**config.mk**
```make
export PLATFORM = ihp-sg13g2
export DESIGN_NAME = mem_port_arbiter
export DESIGN_NICKNAME = d
export VERILOG_FILES = /design/src/rtl/mem_port_arbiter.sv
export SDC_FILE = /design/constraint.sdc
export NUM_CORES = 1
export LEC_CHECK = 0
export BUFFER_PORTS_ARGS = -buffer_cell sg13g2_buf_2
export CAP_MARGIN = 0
export CORE_MARGIN = 35
export CORE_UTILIZATION = 49
export CTS_BUF_LIST = sg13g2_buf_8
export DETAILED_ROUTE_END_ITERATION = 16
export PLACE_DENSITY = 0.95
export SLEW_MARGIN = 5
export SYNTH_ARGS = -nofsm -noshare
export SYNTH_HDL_FRONTEND = slang
export SYNTH_SLANG_ARGS = --single-unit
```
**constraint.sdc**
```tcl
create_clock -name clk -period 2.9 [get_ports clk]
set_input_delay 0.58 -clock clk [delete_from_list [all_inputs] [get_ports clk]]
set_output_delay 0.58 -clock clk [all_outputs]
set_load 0.02 [all_outputs]
```
**src/rtl/mem_port_arbiter.sv**
```systemverilog
// mem_port_arbiter: shares one memory port among NUM_CH requesters with a single transaction in flight.
// Round-robin selection by default; define MEM_ARB_FIXED_PRIO_EN for fixed lowest-index-first priority.
module mem_port_arbiter #(
    parameter int unsigned NUM_CH = 2,
    parameter int unsigned ADDR_W = 32,
    parameter int unsigned DATA_W = 32,
    localparam int unsigned BE_W  = DATA_W / 8,
    localparam int unsigned IDX_W = (NUM_CH > 1) ? $clog2(NUM_CH) : 1
) (
    input  logic                     clk,
    input  logic                     rst,
    input  logic [NUM_CH-1:0]        ch_read,
    input  logic [NUM_CH-1:0]        ch_write,
    input  logic [NUM_CH*ADDR_W-1:0] ch_address,
    input  logic [NUM_CH*DATA_W-1:0] ch_wdata,
    input  logic [NUM_CH*BE_W-1:0]   ch_byte_enable,
    output logic [NUM_CH-1:0]        ch_resp,
    output logic [DATA_W-1:0]        ch_rdata,
    output logic                     mem_read,
    output logic                     mem_write,
    output logic [ADDR_W-1:0]        mem_address,
    output logic [DATA_W-1:0]        mem_wdata,
    output logic [BE_W-1:0]          mem_byte_enable,
    input  logic [DATA_W-1:0]        mem_rdata,
    input  logic                     mem_resp,
    output logic                     busy,
    output logic [IDX_W-1:0]         grant_idx
);

    typedef enum logic {
        S_IDLE = 1'b0,
        S_BUSY = 1'b1
    } state_t;

    state_t              r_state;
    state_t              w_state_nxt;
    logic                r_mem_read;
    logic                r_mem_write;
    logic [ADDR_W-1:0]   r_mem_address;
    logic [DATA_W-1:0]   r_mem_wdata;
    logic [BE_W-1:0]     r_mem_be;
    logic [IDX_W-1:0]    r_grant_idx;

    logic [NUM_CH-1:0]   w_req;
    logic                w_found;
    logic [IDX_W-1:0]    w_sel;
    logic [IDX_W-1:0]    w_cand;
    logic                w_load;
    logic                w_done;

    assign w_req = ch_read | ch_write;

    // Requester selection; descending scan so the closest candidate is assigned last and wins.
    always_comb begin
        w_found = 1'b0;
        w_sel   = '0;
        w_cand  = '0;
`ifdef MEM_ARB_FIXED_PRIO_EN
        for (int unsigned i = NUM_CH; i >= 1; i--) begin
            w_cand = IDX_W'(i - 1);
            if (w_req[w_cand]) begin
                w_found = 1'b1;
                w_sel   = w_cand;
            end
        end
`else
        for (int unsigned k = NUM_CH; k >= 1; k--) begin
            w_cand = IDX_W'((32'(r_grant_idx) + k) % NUM_CH);
            if (w_req[w_cand]) begin
                w_found = 1'b1;
                w_sel   = w_cand;
            end
        end
`endif
    end

    // State register.
    always_ff @(posedge clk or posedge rst) begin
        if (rst) begin
            r_state <= S_IDLE;
        end else begin
            r_state <= w_state_nxt;
        end
    end

    // Next state and datapath strobes.
    always_comb begin
        w_state_nxt = r_state;
        w_load      = 1'b0;
        w_done      = 1'b0;
        case (r_state)
            S_IDLE: begin
                if (w_found) begin
                    w_state_nxt = S_BUSY;
                    w_load      = 1'b1;
                end
            end
            S_BUSY: begin
                if (mem_resp) begin
                    w_state_nxt = S_IDLE;
                    w_done      = 1'b1;
                end
            end
            default: w_state_nxt = S_IDLE;
        endcase
    end

    // Shared port registers: captured at grant, untouched until the next grant.
    always_ff @(posedge clk or posedge rst) begin
        if (rst) begin
            r_mem_read    <= 1'b0;
            r_mem_write   <= 1'b0;
            r_mem_address <= '0;
            r_mem_wdata   <= '0;
            r_mem_be      <= '0;
            r_grant_idx   <= IDX_W'(NUM_CH - 1);
        end else if (w_load) begin
            r_mem_write   <= ch_write[w_sel];
            r_mem_read    <= ch_read[w_sel] & ~ch_write[w_sel];
            r_mem_address <= ch_address[32'(w_sel) * ADDR_W +: ADDR_W];
            r_mem_wdata   <= ch_wdata[32'(w_sel) * DATA_W +: DATA_W];
            r_mem_be      <= ch_byte_enable[32'(w_sel) * BE_W +: BE_W];
            r_grant_idx   <= w_sel;
        end else if (w_done) begin
            r_mem_read    <= 1'b0;
            r_mem_write   <= 1'b0;
        end
    end

    // Completion is steered to the granted channel in the same cycle as mem_resp.
    always_comb begin
        ch_resp = '0;
        if ((r_state == S_BUSY) && mem_resp) begin
            ch_resp[r_grant_idx] = 1'b1;
        end
    end

    assign ch_rdata        = mem_rdata;
    assign mem_read        = r_mem_read;
    assign mem_write       = r_mem_write;
    assign mem_address     = r_mem_address;
    assign mem_wdata       = r_mem_wdata;
    assign mem_byte_enable = r_mem_be;
    assign busy            = (r_state == S_BUSY);
    assign grant_idx       = r_grant_idx;

endmodule

```
==> qor.yml, run 1 <==
status:
  status: "complete, but fails checks"
  violations: "max-fanout violations"
setup_path:
  worstPathMaxFanout: 8
  worst-endpoint-arrival_ns: 2.02
  critical_path.most_common_cell: "sg13g2_buf_2"
  worst-path-buf-inv: 4
  critical_path.cell_chain: "buf_2 > nor2_2 > o21ai_1 > buf_4 > buf_2 > buf_2 > mux2_1 > mux2_1"
  start_kind: "input port"
  worst_path_max_delay_cell: "sg13g2_o21ai_1"
  worst_setup_ep_type: "flip-flop"
  crit_required_ns: 3.00
  cp_top_family: "buffers and inverters"
  worst_path_largest_cell_delay_ns: 0.46
  worstSetupPathType: "in2reg"
grt:
  grt_use_total_pct: 7.51
  overflow: 0
  antenna_violations_before_repair: 0
  via_count_of_the_first_global_routing_pass: 3052
  grt_start_max_net_pins: 17
  grt_first_pass_wirelength_um: 28000
clock_network:
  clk_root_buf: "sg13g2_buf_8"
  cts_tree: "done"
  clock_path_buffers: 2
  cts_hold_buffers_added: 0
  cts_resized: 0
  post-cts-setup-buffers: 0
  tritoncts.num_buffers: 17
  numClockSinks: 72
  clock_latency_ns: 0.22
  h-tree-depth: 4
  clk_pin_slew_worst_paths_ns: 0.03
power_and_ir_drop:
  total_leakage_power_nw: 354
  p_per_area_nw_per_um2: 370
  ir_drop_v: 0.00412
sta:
  timing.final.hold_violations: 0
  worst_hold_slack_ns: 0.314
  timing.slew.headroom_pct: 76.4
  fmax_mhz: 521
  report.final.slew_viol_count: 0
  pins_over_their_fanout_limit: 1
  period_minus_slack_ns: 1.92
  rsz0062_at_grt: "no"
  finalCritPeriodShare_pct: 66.2
  setup-violations-final: 0
  worst_clock_skew_ns: 0.00316
  fin_tns_setup_ns: 0
  tightest_slew_ns: 0.591
yosys:
  synth_area_um2: 6870
  number_of_distinct_library_cell_variants_in_the_gate_level_netlist_after_synthesis: 21
  post-synth-top-count-cell: "sg13g2_mux2_1"
  ys_ff_latch: 72
  dominantRegCellSynth: "sg13g2_dfrbpq_1"
  mappedNetlistNets: 456
  synth_compound_area_share_pct: 1.27
  synthCells: 281
  postSynthAreaPerCell_um2: 24.5
  post_synth_xor_area_fraction_pct: 0
  post_synth_and_or_nand_nor_area_fraction_pct: 1.61
  netlist_top_cells_area: "sg13g2_dfrbpq_1 (51%), sg13g2_mux2_1 (34%), sg13g2_buf_8 (4.1%), sg13g2_buf_1 (3.4%), sg13g2_mux2_2 (2.6%)"
  synth-warning-count: 1
  yosysSeqAreaShare_pct: 51.3
  combinational_family_with_the_most_area_after_synthesis: "multiplexers"
  post_synthesis_mux_area_share_pct: 36.2
  synth_common_cells: "sg13g2_mux2_1 (127), sg13g2_dfrbpq_1 (72), sg13g2_buf_1 (32), sg13g2_buf_8 (12), sg13g2_mux2_2 (9)"
  synth_top_cell_area_share_pct: 51.3
  synthDominantAreaCellType: "sg13g2_dfrbpq_1"
place:
  post-dp-hpwl_um: 18200
  port-buffer-count: 216
  gpl.final_weighted_congestion: 0.614
cells_and_area:
  fillerInstances: 621
  antennaDiodeCount: 0
  nets: 678
  sequential_cell_area_um2: 3530
  area_growth_pct: 29.8
  multi_input_gate_area_in_the_final_layout_um2: 2680
  post_route_cells_drive_above_1_share_pct: 49.5
floorplanning:
  core_area_um2: 13400
  floorplan.die.width_um: 188
  rows: 30
  initial_utilization_pct: 51.3
  nWellTaps: 0
  num_io_pins: 281
  fp.dieH_um: 188
  dieArea_um2: 35500
routing:
  drt-pass1-iter-count: 4
  drcViolationCount: 0
  drtIter0Drc: 150
  routed_wire_length_per_instance_um: 40.7
  detail_route.wirelength_um: 20700
  vias_per_cell: 5.52
  ant_nets: 0
  vias: 2808
job:
  maxCapViolations: 0
hold_path:
  hold_path.class: "reg2reg"
-- final timing paths --
check / start / endpoint / slack, ns / cells after the start
max: ch_read[0] / mem_wdata[21] / 0.98 / 8
min: mem_address[4] / mem_address[4] / 0.31 / 1
max reg2reg: grant_idx / mem_wdata[21] / 1.23 / 6
min reg2reg: mem_address[4] / mem_address[4] / 0.31 / 1
max in group asynchronous: rst / mem_wdata[2] / 1.54 / 5
min in group asynchronous: rst / mem_wdata[18] / 0.68 / 2
-- routing by layer --
layer | up-vias | GRT usage, % | part of all wire, % | wire (um)
Metal1 | 1470 | - | - | -
Metal2 | 1296 | 18.3 | 54 | 11100
Metal3 | 42 | 12.2 | 45 | 9340
Metal4 | 0 | 0.0966 | 1.2 | 242
Metal5 | - | 0 | 0 | 0
-- through the flow --
stage / instance area [um2] / utilization [%] / setup slack (ns) / instances / power, mW
after floorplan: 6870 / - / 0.858 / 281 / 2.31
after global placement: 8480 / 63.3 / 0.829 / 484 / 2.59
after detailed placement: 8480 / 63.3 / 0.749 / 484 / 2.62
after CTS: 8920 / 66.6 / 0.967 / 509 / 3.33
after global routing: 8920 / 66.6 / 0.902 / 509 / 3.43
final: 8920 / 66.6 / 0.979 / 509 / 3.30
-- registers in the layout, indices dropped and copies added, names as in the netlist --
signal	count
busy	1
grant_idx	1
mem_address	32
mem_byte_enable	4
mem_read	1
mem_wdata	32
mem_write	1
-- where the power goes --
| part | switching (mW) | internal, mW |
|---|---|---|
| clock network | 0.271 | 0.434 |
| registers | 0.0867 | 1.66 |
| logic | 0.411 | 0.444 |
| total | 0.769 | 2.54 |
-- final cells by class --
type	count	area share [%]
Sequential cell	72	39.5
Multi-Input combinational cell	156	30.1
Timing Repair Buffer	251	25.1
Clock buffer	17	4.50
Clock inverter	8	0.488
Inverter	5	0.305
-- cells in the final DEF (no fill, tap or decap) --
| cell type | n |
|---|---|
| sg13g2_a21o_1 | 1 |
| sg13g2_a21oi_1 | 4 |
| sg13g2_a22oi_1 | 1 |
| sg13g2_and2_1 | 3 |
| sg13g2_buf_1 | 27 |
| sg13g2_buf_2 | 222 |
| sg13g2_buf_4 | 2 |
| sg13g2_buf_8 | 17 |
| sg13g2_dfrbpq_1 | 72 |
| sg13g2_inv_1 | 13 |
| sg13g2_mux2_1 | 127 |
| sg13g2_mux2_2 | 9 |
| sg13g2_nand2_1 | 1 |
| sg13g2_nand2b_1 | 1 |
| sg13g2_nand3_1 | 1 |
| sg13g2_nor2_1 | 1 |
| sg13g2_nor2_2 | 1 |
| sg13g2_nor3_1 | 1 |
| sg13g2_nor4_2 | 1 |
| sg13g2_o21ai_1 | 3 |
| sg13g2_or2_1 | 1 |
-- logic make-up after synthesis --
kind of cell,after synthesis
compound gates,9
simple gates,11
buf+inv,53
mux,136
flops,72
Power figures use the tool's default switching activity.
==> run 2, diff against run 1 <==
--- a/config.mk
+++ b/config.mk
@@ -5,13 +5,14 @@
 export SDC_FILE = /design/constraint.sdc
 export NUM_CORES = 1
 export LEC_CHECK = 0
+export ABC_AREA = 1
 export BUFFER_PORTS_ARGS = -buffer_cell sg13g2_buf_2
 export CAP_MARGIN = 0
 export CORE_MARGIN = 35
-export CORE_UTILIZATION = 49
+export CORE_UTILIZATION = 43
 export CTS_BUF_LIST = sg13g2_buf_8
 export DETAILED_ROUTE_END_ITERATION = 16
-export PLACE_DENSITY = 0.95
+export PLACE_DENSITY = 0.86
 export SLEW_MARGIN = 5
 export SYNTH_ARGS = -nofsm -noshare
 export SYNTH_HDL_FRONTEND = slang
==> constraint.sdc (replaced) <==
create_clock -name clk -period 1.7 [get_ports clk]
set_input_delay 0.34 -clock clk [delete_from_list [all_inputs] [get_ports clk]]
set_output_delay 0.34 -clock clk [all_outputs]
set_load 0.02 [all_outputs]
==> qor.yml, run 2 <==
floorplanning:
  rows: 35
  num_io_pins: 281
  core_area_um2: 18000
  initial_utilization_pct: 44.6
  dieArea_um2: 42700
  nWellTaps: 0
  floorplan.die.width_um: 207
  fp.dieH_um: 207
sta:
  rsz0062_at_grt: "no"
  timing.slew.headroom_pct: 91.0
  tightest_slew_ns: 0.225
  smallest_setup_slack_after_layout_ns: 0.440
  fmax_mhz: 794
  worst_clock_skew_ns: 0.00466
  report.final.slew_viol_count: 0
  timing.final.hold_violations: 0
  pins_over_their_fanout_limit: 1
  period_minus_slack_ns: 1.26
  finalCritPeriodShare_pct: 74.1
  fin_tns_setup_ns: 0
  setup-violations-final: 0
cells_and_area:
  fillerInstances: 1084
  most-common-layout-cells: "sg13g2_buf_2 (223), sg13g2_nand2_1 (201), sg13g2_inv_1 (147), sg13g2_nand3_1 (138), sg13g2_dfrbpq_1 (72)"
  area_growth_pct: 27.3
  post_route_cells_drive_above_1_share_pct: 29.6
  antennaDiodeCount: 0
  mostFrequentLayoutCell: "sg13g2_buf_2"
  nets: 1059
routing:
  drcViolationCount: 0
  ant_nets: 0
  vias_per_cell: 5.00
  vias: 4446
  routed_wire_length_per_instance_um: 26.5
  drtIter0Drc: 224
  detail_route.wirelength_um: 23600
  drt-pass1-iter-count: 4
clock_network:
  cts_hold_buffers_added: 0
  numClockSinks: 72
  clock_path_buffers: 2
  cts_resized: 0
  h-tree-depth: 4
  clk_pin_slew_worst_paths_ns: 0.03
  clk_root_buf: "sg13g2_buf_8"
  post-cts-setup-buffers: 0
  tritoncts.num_buffers: 17
  cts_tree: "done"
  clock_latency_ns: 0.22
yosys:
  synth_common_cells: "sg13g2_nand2_1 (201), sg13g2_inv_1 (140), sg13g2_nand3_1 (138), sg13g2_dfrbpq_1 (72), sg13g2_buf_1 (41)"
  dominantRegCellSynth: "sg13g2_dfrbpq_1"
  netlist_top_cells_area: "sg13g2_dfrbpq_1 (44%), sg13g2_nand2_1 (18%), sg13g2_nand3_1 (16%), sg13g2_inv_1 (9.5%), sg13g2_buf_1 (3.7%)"
  synth_top_cell_area_share_pct: 43.9
  post-synth-top-count-cell: "sg13g2_nand2_1"
  postSynthAreaPerCell_um2: 12.4
  synth-warning-count: 1
  synthDominantAreaCellType: "sg13g2_dfrbpq_1"
  yosysSeqAreaShare_pct: 43.9
  ys_ff_latch: 72
  mappedNetlistNets: 822
  synth_area_um2: 8040
  number_of_distinct_library_cell_variants_in_the_gate_level_netlist_after_synthesis: 16
  synthCells: 647
job:
  maxCapViolations: 0
setup_path:
  worst_r2r_path_depth: 8
  worst_path_largest_cell_delay_ns: 0.20
  start_kind: "input port"
  crit_required_ns: 1.81
  r2r_end: "mem_address[26]"
  critical_path.cell_chain: "buf_2 > inv_2 > nand2_1 > buf_1 > buf_1 > buf_1 > nand3_1 > nand3_1 > nand2_1"
  cp_top_family: "buffers and inverters"
  worst-endpoint-arrival_ns: 1.37
  timing.rr.start: "grant_idx"
  worst-path-buf-inv: 5
  critical_path.most_common_cell: "sg13g2_buf_1"
  worst_path_max_delay_cell: "sg13g2_buf_1"
  worstSetupPathType: "in2reg"
  critical_path_origin: "ch_read[1]"
  worstPathMaxFanout: 8
  reg2reg_setup_slack_ns: 0.54
  worst_setup_ep_type: "flip-flop"
grt:
  antenna_violations_before_repair: 0
  grt_use_total_pct: 7.22
  grt_first_pass_wirelength_um: 33700
  grt_start_max_net_pins: 17
  via_count_of_the_first_global_routing_pass: 4682
  overflow: 0
power_and_ir_drop:
  total_leakage_power_nw: 537
  p_per_area_nw_per_um2: 787
  ir_drop_v: 0.0177
place:
  port-buffer-count: 216
  post-dp-hpwl_um: 20500
  dpl_worst_slack_ns: 0.200
  gpl.final_weighted_congestion: 0.601
hold_path:
  hold_end: "busy"
  hold_path.class: "in2reg"
  holdCritStartpoint: "mem_resp"
  hold_path_depth: 2
status:
  status: "complete, but fails checks"
  violations: "max-fanout violations"
[run 2: cell types whose count changed after synthesis, sizes merged, moves of 4 or more]
cell | previous run | this run
nand2 | 1 | 214
inv | 5 | 144
nand3 | 1 | 138
mux2 | 136 | 0
buf | 48 | 71
a21oi | 4 | 0
[run 2: final cells by class]
cell class                 count  area, um2  area share, %
clock buffer                  17        401           3.92
clock inverter                 8       43.5          0.426
inverter                     144        804           7.85
multi-input combinational    360       2920           28.6
sequential                    72       3530           34.5
timing repair buffer         289       2530           24.8
[run 2: layer usage]
layer	GRT usage [%]	up-vias	share of wire [%]	routed length, um
Metal4	0.123	0	1.5	365
Metal3	12.3	65	47	11200
Metal2	17.0	1950	51	12000
Metal5	0	-	0	0
Metal1	-	2431	-	-
[run 2: stage by stage]
step | total power [mW] | util (%) | hold WS (ns) | cells | cell area [um2]
floorplan | 5.74 | - | 0.329 | 647 | 8040
global placement | 6.85 | 54.3 | 0.281 | 865 | 9790
detailed placement | 6.92 | 54.3 | 0.283 | 865 | 9790
CTS | 8.15 | 56.7 | 0.254 | 890 | 10200
global route | 8.56 | 56.7 | 0.262 | 890 | 10200
finish | 8.06 | 56.7 | 0.265 | 890 | 10200
[run 2: logic make-up (layout without fill, tap and decap cells)]
kind of cell | count (synthesis) | after routing | share of synthesized area (%)
flip-flops | 72 | 72 | 43.9
AO/OA/AOI/OAI | 3 | 3 | 0.338
AND/OR/NAND/NOR | 357 | 357 | 36.0
buffers and inverters | 215 | 458 | 19.8
[run 2: worst max path at each step]
stage | endpoint | slack (ns) | cells after the start
floorplan | busy | 0.53 | 1
global placement | mem_address[22] | 0.27 | 9
detailed placement | mem_address[11] | 0.20 | 9
CTS | mem_address[11] | 0.45 | 9
global route | mem_address[11] | 0.35 | 9
finish | mem_address[26] | 0.44 | 9
[run 2: worst register-to-register path, stage delays in order, from the launching register on]
cell and delay [ns]:
sg13g2_dfrbpq_1 0.20, sg13g2_inv_2 0.08, sg13g2_nand2_2 0.06, sg13g2_buf_1 0.16, sg13g2_buf_1 0.15, sg13g2_buf_1 0.18, sg13g2_nand3_1 0.11, sg13g2_nand3_1 0.07
sg13g2_nand2_1 0.05
[run 2: power by group]
group | switching [mW] | internal [mW] | total (mW)
Combinational | 1.94 | 1.18 | 3.12
Clock | 0.459 | 0.740 | 1.20
Sequential | 0.272 | 3.47 | 3.74
==> run 3, diff against run 2 <==
--- a/config.mk
+++ b/config.mk
@@ -5,11 +5,11 @@
 export SDC_FILE = /design/constraint.sdc
 export NUM_CORES = 1
 export LEC_CHECK = 0
-export ABC_AREA = 1
+export ABC_AREA = 0
 export BUFFER_PORTS_ARGS = -buffer_cell sg13g2_buf_2
 export CAP_MARGIN = 0
 export CORE_MARGIN = 35
-export CORE_UTILIZATION = 43
+export CORE_UTILIZATION = 41
 export CTS_BUF_LIST = sg13g2_buf_8
 export DETAILED_ROUTE_END_ITERATION = 16
 export PLACE_DENSITY = 0.86
==> constraint.sdc (replaced) <==
create_clock -name clk -period 1.05 [get_ports clk]
set_input_delay 0.21 -clock clk [delete_from_list [all_inputs] [get_ports clk]]
set_output_delay 0.21 -clock clk [all_outputs]
set_load 0.02 [all_outputs]
==> qor.yml, run 3 (synthesized netlist as in run 1, its figures left out) <==
status:
  status: "complete, but fails checks"
  violations: "max-fanout violations, negative setup slack"
floorplanning:
  core_area_um2: 16100
  nWellTaps: 0
  initial_utilization_pct: 42.7
  fp.dieH_um: 199
  floorplan.die.width_um: 199
  dieArea_um2: 39800
  rows: 33
  num_io_pins: 281
grt:
  via_count_of_the_first_global_routing_pass: 3156
  antenna_violations_before_repair: 0
  grt_use_total_pct: 6.65
  overflow: 0
  grt_first_pass_wirelength_um: 27600
  grt_start_max_net_pins: 17
cells_and_area:
  most-common-layout-cells: "sg13g2_buf_2 (225), sg13g2_mux2_1 (127), sg13g2_dfrbpq_1 (71), sg13g2_buf_8 (27), sg13g2_buf_1 (17)"
  area_growth_pct: 37.9
  post-route-cell-area_um2: 9470
  antennaDiodeCount: 0
  final_core_util_pct: 58.8
  post_route_cells_drive_above_1_share_pct: 53.6
  nets: 695
  mostFrequentLayoutCell: "sg13g2_buf_2"
  fillerInstances: 796
sta:
  rsz0062_at_grt: "yes"
  fin_tns_setup_ns: -0.0199
  timing.final.hold_violations: 0
  smallest_setup_slack_after_layout_ns: -0.00609
  setup-violations-final: 4
  tightest_slew_ns: 0.223
  timing.slew.headroom_pct: 91.1
  finalCritPeriodShare_pct: 101
  fmax_mhz: 947
  worst_clock_skew_ns: 0.00269
  period_minus_slack_ns: 1.06
  pins_over_their_fanout_limit: 1
  report.final.slew_viol_count: 0
clock_network:
  clk_pin_slew_worst_paths_ns: 0.03
  cts_hold_buffers_added: 0
  numClockSinks: 72
  tritoncts.num_buffers: 17
  clock_latency_ns: 0.22
  clock_path_buffers: 2
  h-tree-depth: 4
  cts_tree: "done"
  clk_root_buf: "sg13g2_buf_8"
routing:
  detail_route.wirelength_um: 20600
  vias_per_cell: 5.45
  drcViolationCount: 0
  ant_nets: 0
  detailroute.wirelength.metal4_um: 298
  drt-pass1-iter-count: 4
  maxUsedRoutingLayer: "Metal5"
  wl_metal2_um: 11200
  metal3WireLength_um: 9040
  routed_wire_length_per_instance_um: 39.2
  drtIter0Drc: 112
  vias: 2868
setup_path:
  crit_required_ns: 1.15
  reg2reg_setup_slack_ns: -0.006
  worst_setup_ep_type: "flip-flop"
  worstSetupPathType: "reg2reg"
  start_kind: "flip-flop"
  timing.rr.start: "grant_idx"
  r2r_end: "mem_address[28]"
  worstPathMaxFanout: 7
  worst-endpoint-arrival_ns: 1.15
  worst_r2r_path_depth: 6
place:
  post-dp-hpwl_um: 18000
  postPlaceCellArea_um2: 8860
  port-buffer-count: 216
  gpl.final_weighted_congestion: 0.607
  dpl_worst_slack_ns: -0.171
power_and_ir_drop:
  total_leakage_power_nw: 503
  p_per_area_nw_per_um2: 990
  ir_drop_v: 0.00942
hold_path:
  holdCritStartpoint: "mem_resp"
  hold_path.class: "in2reg"
  hold_path_depth: 3
  hold_end: "mem_read"
job:
  maxCapViolations: 0
run 3: changes by cell type in the layout (fill, tap and decap cells not counted), sizes merged, moves of 2 or more:
cell / before / now
nand2: 214 / 1
inv: 152 / 13
nand3: 138 / 1
mux2: 0 / 136
buf: 306 / 285
a21oi: 0 / 4
and2: 1 / 3
nor2: 4 / 2
run 3: critical path: stages (launching register included):
cell             delay [ns]
sg13g2_dfrbpq_2        0.18
sg13g2_o21ai_1         0.16
sg13g2_buf_2           0.13
sg13g2_buf_8           0.09
sg13g2_buf_16          0.08
sg13g2_mux2_2          0.17
sg13g2_mux2_1          0.11
run 3: layout make-up:
class	instances	area, um2	area share (%)
Clock buffer	17	401	4.23
Clock inverter	8	43.5	0.460
Inverter	5	29.0	0.306
Multi-Input combinational cell	156	2680	28.3
Sequential cell	72	3530	37.3
Timing Repair Buffer	268	2790	29.4
run 3: layer usage:
metal / global-route usage [%] / vias up
Metal5: 0 / -
Metal4: 0.265 / 2
Metal3: 10.6 / 75
Metal2: 16.3 / 1284
Metal1: - / 1507
run 3: worst max path at each step:
stage                      startpoint              end  slack (ns)  depth (start not counted)
after floorplan                   rst             busy       0.007                          1
after global placement     ch_read[0]    mem_wdata[29]       -0.13                          7
after detailed placement  ch_write[1]    mem_wdata[31]       -0.17                          7
after CTS                   grant_idx    mem_wdata[12]       -0.04                          6
after global routing        grant_idx    mem_wdata[12]       -0.04                          6
final                       grant_idx  mem_address[28]      -0.006                          6
run 3: stage by stage:
step / instances / hold WS (ns) / power (mW)
2_1_floorplan: 281 / 0.338 / 6.38
3_3_place_gp: 495 / 0.302 / 7.34
3_5_place_dp: 495 / 0.309 / 7.41
4_1_cts: 525 / 0.200 / 9.42
5_1_grt: 526 / 0.214 / 9.73
6_report: 526 / 0.213 / 9.38
run 3: power breakdown:
| part | internal (mW) | total (mW) | switching (mW) |
|---|---|---|---|
| Clock | 1.20 | 1.94 | 0.744 |
| Sequential | 4.58 | 4.81 | 0.229 |
| Combinational | 1.44 | 2.63 | 1.19 |
run 3: repair_timing:
item	4_1_cts	5_1_grt
gates resized for setup	7	5
pin swaps	1	0
endpoints found under the hold margin	0	0
setup buffers	5	1
setup endpoints to repair	42	64
